--- config.mk ---
export PLATFORM = ihp-sg13g2
export DESIGN_NAME = cen_accumulator
export DESIGN_NICKNAME = d
export VERILOG_FILES = /design/src/rtl/cen_accumulator.sv
export SDC_FILE = /design/constraint.sdc
export NUM_CORES = 1
export LEC_CHECK = 0
export ABC_AREA = 1
export BUFFER_PORTS_ARGS = -buffer_cell sg13g2_buf_4
export CORE_UTILIZATION = 35
export CTS_CLUSTER_DIAMETER = 40
export DETAILED_ROUTE_END_ITERATION = 6
export REMOVE_ABC_BUFFERS = 1
export SLEW_MARGIN = 20
export SYNTH_ARGS = -nofsm -noshare
export SYNTH_HDL_FRONTEND = slang
export SYNTH_SLANG_ARGS = --single-unit
--- constraint.sdc ---
create_clock -name clk -period 4.8 [get_ports clk]
set_input_delay 0.24 -clock clk [delete_from_list [all_inputs] [get_ports clk]]
set_output_delay 0.24 -clock clk [all_outputs]
set_load 0.02 [all_outputs]
--- src/rtl/cen_accumulator.sv ---
// Centering-stage block accumulator: sums 2**N_LOG2 signed samples on four channels
// and strobes the full-precision block sums to the downstream divide-by-block-length unit.
module cen_accumulator #(
    parameter int unsigned DATA_W = 14,
    parameter int unsigned N_LOG2 = 7,
    parameter int unsigned SUM_W  = 21
) (
    input  logic                     clk,
    input  logic                     rst,
    input  logic                     start,
    input  logic                     in_valid,
    input  logic signed [DATA_W-1:0] x1,
    input  logic signed [DATA_W-1:0] x2,
    input  logic signed [DATA_W-1:0] x3,
    input  logic signed [DATA_W-1:0] x4,
    output logic                     busy,
    output logic                     sum_valid,
    output logic signed [SUM_W-1:0]  sum1,
    output logic signed [SUM_W-1:0]  sum2,
    output logic signed [SUM_W-1:0]  sum3,
    output logic signed [SUM_W-1:0]  sum4,
    output logic [N_LOG2-1:0]        sample_cnt
);

    localparam int unsigned NCH   = 4;
    localparam int unsigned EXT_W = SUM_W - DATA_W;

    localparam logic [1:0] S_IDLE  = 2'd0;
    localparam logic [1:0] S_ACCUM = 2'd1;
    localparam logic [1:0] S_DONE  = 2'd2;

    localparam logic [N_LOG2-1:0] CNT_LAST = '1;

    logic [1:0]               state;
    logic [1:0]               state_nxt;
    logic                     clear_c;
    logic                     take_c;
    logic                     last_c;

    logic signed [DATA_W-1:0] x_in  [NCH];
    logic signed [SUM_W-1:0]  acc   [NCH];
    logic signed [SUM_W-1:0]  acc_nxt [NCH];
    logic signed [SUM_W-1:0]  sum_q [NCH];

    assign x_in[0] = x1;
    assign x_in[1] = x2;
    assign x_in[2] = x3;
    assign x_in[3] = x4;

    assign sum1 = sum_q[0];
    assign sum2 = sum_q[1];
    assign sum3 = sum_q[2];
    assign sum4 = sum_q[3];

    // State register
    always_ff @(posedge clk) begin
        if (rst) begin
            state <= S_IDLE;
        end else begin
            state <= state_nxt;
        end
    end

    // Next-state and datapath controls; start is only honoured in IDLE
    always_comb begin
        state_nxt = state;
        clear_c   = 1'b0;
        take_c    = 1'b0;
        last_c    = 1'b0;
        case (state)
            S_IDLE: begin
                if (start) begin
                    clear_c   = 1'b1;
                    state_nxt = S_ACCUM;
                end
            end
            S_ACCUM: begin
                take_c = in_valid;
                if (in_valid && (sample_cnt == CNT_LAST)) begin
                    last_c    = 1'b1;
                    state_nxt = S_DONE;
                end
            end
            S_DONE: begin
                state_nxt = S_IDLE;
            end
            default: begin
                state_nxt = S_IDLE;
            end
        endcase
    end

    // Sign-extended running sums; width is exact so no overflow can occur
    always_comb begin
        for (int k = 0; k < NCH; k++) begin
            acc_nxt[k] = acc[k] + {{EXT_W{x_in[k][DATA_W-1]}}, x_in[k]};
        end
    end

    // Registered outputs, accumulators and sample counter
    always_ff @(posedge clk) begin
        if (rst) begin
            busy       <= 1'b0;
            sum_valid  <= 1'b0;
            sample_cnt <= '0;
            for (int k = 0; k < NCH; k++) begin
                acc[k]   <= '0;
                sum_q[k] <= '0;
            end
        end else begin
            busy      <= (state_nxt != S_IDLE);
            sum_valid <= (state_nxt == S_DONE);
            if (clear_c) begin
                sample_cnt <= '0;
                for (int k = 0; k < NCH; k++) begin
                    acc[k] <= '0;
                end
            end else if (take_c) begin
                sample_cnt <= sample_cnt + N_LOG2'(1);
                for (int k = 0; k < NCH; k++) begin
                    acc[k] <= acc_nxt[k];
                end
            end
            if (last_c) begin
                for (int k = 0; k < NCH; k++) begin
                    sum_q[k] <= acc_nxt[k];
                end
            end
        end
    end

endmodule

==> qor.csv, run 1 <==
metric,value,unit
first_pass_iters,4,
rows,60,
nWellTaps,0,
grt.total_usage,7.171,%
die_x,263.7,µm
ios,153,
initial_utilization,35.34,%
crit_type,register to register,
path_cells,inv_1 > nor3_1 > inv_2 > nor2_1 > inv_1 > nor2_1 > buf_1 > buf_1 > buf_1 > nand2_1 > o21ai_1,
hp-class,primary input to register,
overflow,0,
final_core_util,45.11,%
synthDistinctLibCells,30,
hold_viol,0,
syn_area,0.01831,mm²
cts_buffers,49,
seq_area_frac_synth,47.62,%
status,"finished, violations left",
grt_setup_unrepaired,no,
avgSynthCellArea,13.93,µm²
post-route-min-period,2286,ps
slew_headroom,82.33,%
place_hpwl,30.03,mm
drv_slew,0,
vias_per_cell,5.001,
drtIter0Drc,325,
drc,0,
io_buffers,152,
power,0.003836,W
fp.dieArea,0.06956,mm²
syn2layout_area_growth,27.65,%
path_max_fanout,8,
fanout_violations,1,
end_kind,register,
postRouteAntennaNets,0,
drive_above_1_share,13.77,%
required,5040,ps
finalSetupTns,0,ps
cp_slowest_cell,nor2_1,
holdWs,51.35,ps
yosys_register_bits,178,
clock-sinks,178,
antenna_found_initial,0,
cts_resized,0,
cp_common_cell,buf_1,
grt_pass1_wl,58.56,mm
cts_root_buf,buf_8,
max_stage_delay,290,ps
dp_cells,1651,
grt_max_degree,17,
violations,fanout limit,
fillers,3161,
antenna_cells,0,
yosys_warnings,1,
maxCapViolCount,0,
final_nets,1762,
cts.clk_slew.worst_paths,30,ps
path_delay_family,buffers and inverters,
multi_input_area,0.008245,mm²
setup_viol,0,
grt_pass1_vias,8975,
dieHeight,263.7,µm
vias,8572,
ir_drop,6.666,mV
final_cells,1714,
postCtsHoldBufs,0,
wl_per_cell,21.59,µm
cts_tree,done,
worstPathArrival,2520,ps
place_congestion,0.5090,
clockBufferDepth,3,
finalClockSkew,6.325,ps
cts_htree_levels,5,
worstMarginPinSlew,443.0,ps
p_leak,1905,nW
clk_latency,370,ps
min_period_over_period,47.63,%
p_per_area,164.1,mW/mm²
seqCellArea,0.008720,mm²
cts_setup_buffers,0,
finalWirelength,37.00,mm
core,0.05182,mm²
startpoint_type,register,
max_freq,437.4,MHz
syn_inst,1315,
cp.buffers_inverters,6,
[synth_stat cells]
cell | number | share of area [%]
nand2b_2 | 9 | 0.71
xnor2_1 | 41 | 3.2
a21o_1 | 2 | 0.14
nor3_1 | 14 | 0.69
tiehi | 1 | 0.040
nand3_1 | 73 | 3.6
and2_1 | 5 | 0.25
buf_1 | 41 | 1.6
buf_4 | 1 | 0.079
nor3_2 | 2 | 0.18
nand2b_1 | 36 | 1.8
nand4_1 | 1 | 0.059
a22oi_1 | 3 | 0.18
nand2_2 | 21 | 1.2
inv_1 | 173 | 5.1
inv_2 | 1 | 0.040
a21oi_2 | 2 | 0.16
dfrbpq_1 | 178 | 48
or2_1 | 5 | 0.25
nor2_1 | 83 | 3.3
xor2_1 | 58 | 4.6
buf_8 | 3 | 0.39
buf_2 | 1 | 0.050
nor2b_1 | 14 | 0.69
o21ai_1 | 175 | 8.7
a221oi_1 | 3 | 0.24
a21oi_1 | 31 | 1.5
nand3b_1 | 2 | 0.14
and3_1 | 1 | 0.069
nand2_1 | 335 | 13
[per-stage QoR]
step	worst slack, ps	area [µm²]
2_1_floorplan	816.4	19210
3_3_place_gp	2511	21800
3_5_place_dp	2372	21800
4_1_cts	2478	23380
5_1_grt	2160	23380
6_report	2514	23380
[state kept, by name, summed over array words and instances, names as in the netlist]
name        count
state           2
sample_cnt      7
sum_q          84
acc            84
busy            1
[cells in the final DEF (no fill, tap or decap), types with 5 or more instances in the layout]
cell type  netlist  routed
nand2b_1        36      36
o21ai_1        175     175
nor2b_1         14      14
tiehi            1     178
buf_16           0      16
nand3_1         73      73
nand2b_2         9       9
buf_1           41      53
and2_1           5       5
buf_8            3      33
inv_1          173     187
nand2_1        335     335
dfrbpq_1       178     178
buf_4            1     152
nor3_1          14      14
nand2_2         21      21
or2_1            5       5
xnor2_1         41      41
nor2_1          83      83
xor2_1          58      58
a21oi_1         31      31
[path summary, 6_finish.rpt]
path | start | end | slack, ps | cells after the start
max reg2reg | state[0] | sum_q[3][11] | 2510 | 11
min reg2reg | sum_q[1][12] | sum_q[1][12] | 290 | 2
min | rst | busy | 50 | 2
max | state[0] | sum_q[3][11] | 2510 | 11
[kinds of logic (layout without fill, tap and decap cells)]
kind of cell | Yosys count | after routing | synth area share [%]
AOI/OAI and AO/OA | 216 | 216 | 10.92
and+or+nand+nor | 601 | 601 | 26.26
xor gates and xnor gates | 99 | 99 | 7.847
buffers and inverters | 220 | 442 | 7.322
DFF | 178 | 178 | 47.62
other | 1 | 178 | 0.03963
[report_power, final]
group | internal [W] | switching [W] | total [W]
Combinational | 0.000108 | 0.000166 | 0.000274
Clock | 0.000998 | 0.000498 | 0.00150
Sequential | 0.00205 | 0.0000159 | 0.00206
Total | 0.00315 | 0.000680 | 0.00384
[final cells by class]
cell class	instances	share of cell area (%)
Inverter	174	4.059
Clock inverter	14	0.3260
Clock buffer	49	6.434
Sequential cell	178	37.30
Tie cell	178	5.526
Multi-Input combinational cell	916	35.27
Timing Repair Buffer	205	11.08
[per-layer routing]
metal / routed length [µm] / vias to the layer above / track usage, %
Metal5: 0 / - / 0
Metal4: 676 / 0 / 0.1734
Metal3: 16260 / 99 / 11.50
Metal2: 20070 / 3604 / 17.60
Metal1: - / 4869 / -
Power figures use the tool's default switching activity.
==> run 2, diff against run 1 <==
- clock period: 4.8 -> 2.18 ns (I/O delays scaled with it)
==> qor.csv, run 2 (synthesis gave the netlist of run 1 again) <==
metric,value,unit
required,2440,ps
die_x,263.7,µm
clock-sinks,178,
initial_utilization,35.34,%
min_period_over_period,97.33,%
comb_power_share,7.6,%
cts_tree,done,
final_core_util,46.27,%
core,0.05182,mm²
clockBufferDepth,3,
max_freq,471.3,MHz
cts.clk_slew.worst_paths,30,ps
grt_max_degree,17,
drive_above_1_share,16.11,%
fanout_violations,1,
vias_per_cell,5.020,
finalClockSkew,5.207,ps
final_area,0.02398,mm²
final_nets,1817,
place_ws,57.85,ps
cts_root_buf,buf_8,
metal4_length,601,µm
finalWirelength,38.82,mm
p_per_area,354.8,mW/mm²
path_max_fanout,3,
drv_slew,0,
drtIter0Drc,418,
grt_pass1_wl,59.25,mm
postRouteAntennaNets,0,
end_kind,register,
slew_headroom,80.70,%
place_congestion,0.5078,
p_int,0.006969,W
place_area,0.02194,mm²
startpoint_type,register,
place_hpwl,30.33,mm
layout_commonest_cell,nand2_1,
grt_pass1_vias,8993,
antenna_cells,0,
status,"finished, violations left",
setup_slack,58.31,ps
grt.total_usage,7.314,%
overflow,0,
drc,0,
worstPathArrival,2380,ps
clk_latency,380,ps
switching_share,18.07,%
drt-metal2-wl,21.27,mm
hp-class,primary input to register,
cts_buffers,49,
p_leak,1874,nW
wl_metal3,16.95,mm
wl_per_cell,21.95,µm
dieHeight,263.7,µm
antenna_found_initial,0,
grt_setup_unrepaired,yes,
vias,8881,
post-route-min-period,2122,ps
io_buffers,152,
cts_htree_levels,5,
highest_layer,Metal4,
worstMarginPinSlew,483.8,ps
biggestRegsByFlops,"acc: 84 flops, sum_q: 84 flops, sample_cnt: 7 flops",
setup_viol,0,
seq_power_share,53.4,%
crit_type,register to register,
clkPwrFrac,39.0,%
ir_drop,7.955,mV
maxCapViolCount,0,
ios,153,
first_pass_iters,4,
layout_common_cells,"308 x nand2_1, 186 x inv_1, 178 x tiehi",
nWellTaps,0,
rows,60,
hold_viol,0,
violations,fanout limit,
syn2layout_area_growth,30.93,%
fp.dieArea,0.06956,mm²
power.switching,0.001537,W
[run 2: path summary, 6_finish.rpt]
| path | start | end | slack, ps | cells after the start |
|---|---|---|---|---|
| setup / recovery | acc[3][0] | sum_q[3][19] | 60 | 25 |
| hold / removal | x2[0] | acc[1][0] | 30 | 4 |
| setup reg to reg | acc[3][0] | sum_q[3][19] | 60 | 25 |
| hold reg to reg | sum_q[1][17] | sum_q[1][17] | 290 | 2 |
[run 2: area by class of cell]
class                           instances  area, µm²
Clock buffer                           49       1504
Inverter                              174      950.7
Clock inverter                         14      76.20
Multi-Input combinational cell        916       8350
Tie cell                              178       1292
Fill cell                            3154      27840
Timing Repair Buffer                  260       3072
Sequential cell                       178       8733
[run 2: critical path, stage by stage (launching register included)]
cell,delay [ps]
dfrbpq_2,190
nand2_2,70
o21ai_1,160
nand2_2,110
nand3_1,60
nand3_1,110
nand2b_2,50
nand3_1,90
buf_2,110
nand2_2,40
nand2b_1,70
a22oi_1,120
nand2b_1,80
nand2_1,50
and2_2,120
inv_2,30
nor3_2,110
nand2b_2,60
nand2_2,50
nand2_2,50
nand2_2,40
nand2_2,60
nand2_2,40
nand2_2,50
nand3_1,50
nand2_1,60
[run 2: power groups by stage]
stage                     clock (W)  sequential [W]  combinational [W]
final                       0.00332         0.00455           0.000643
after global routing        0.00354         0.00455           0.000723
after CTS                   0.00339         0.00454           0.000619
after detailed placement          0         0.00459           0.000610
after global placement            0         0.00458           0.000601
after floorplan                   0         0.00458           0.000408
[run 2: repair_timing]
action,in CTS,in global routing
setup endpoints to repair,0,34
endpoints found under the hold margin,4,0
hold buffers,5,0
setup buffers,0,35
gates resized for setup,0,38
[run 2: metrics by stage]
step | hold slack [ps] | cells | power [W] | setup TNS (ps)
2_1_floorplan | 171.6 | 1446 | 0.004985 | -112470
3_3_place_gp | 282.0 | 1666 | 0.005185 | 0
4_1_cts | 2.112 | 1734 | 0.008553 | 0
3_5_place_dp | 285.9 | 1666 | 0.005195 | 0
5_1_grt | 9.441 | 1769 | 0.008814 | -3080
6_report | 29.78 | 1769 | 0.008508 | 0
[run 2: routing by layer]
layer / vias up / global-route usage, %
Metal1: 4983 / -
Metal2: 3776 / 18.08
Metal3: 122 / 11.76
Metal4: 0 / 0.01858
Metal5: - / 0
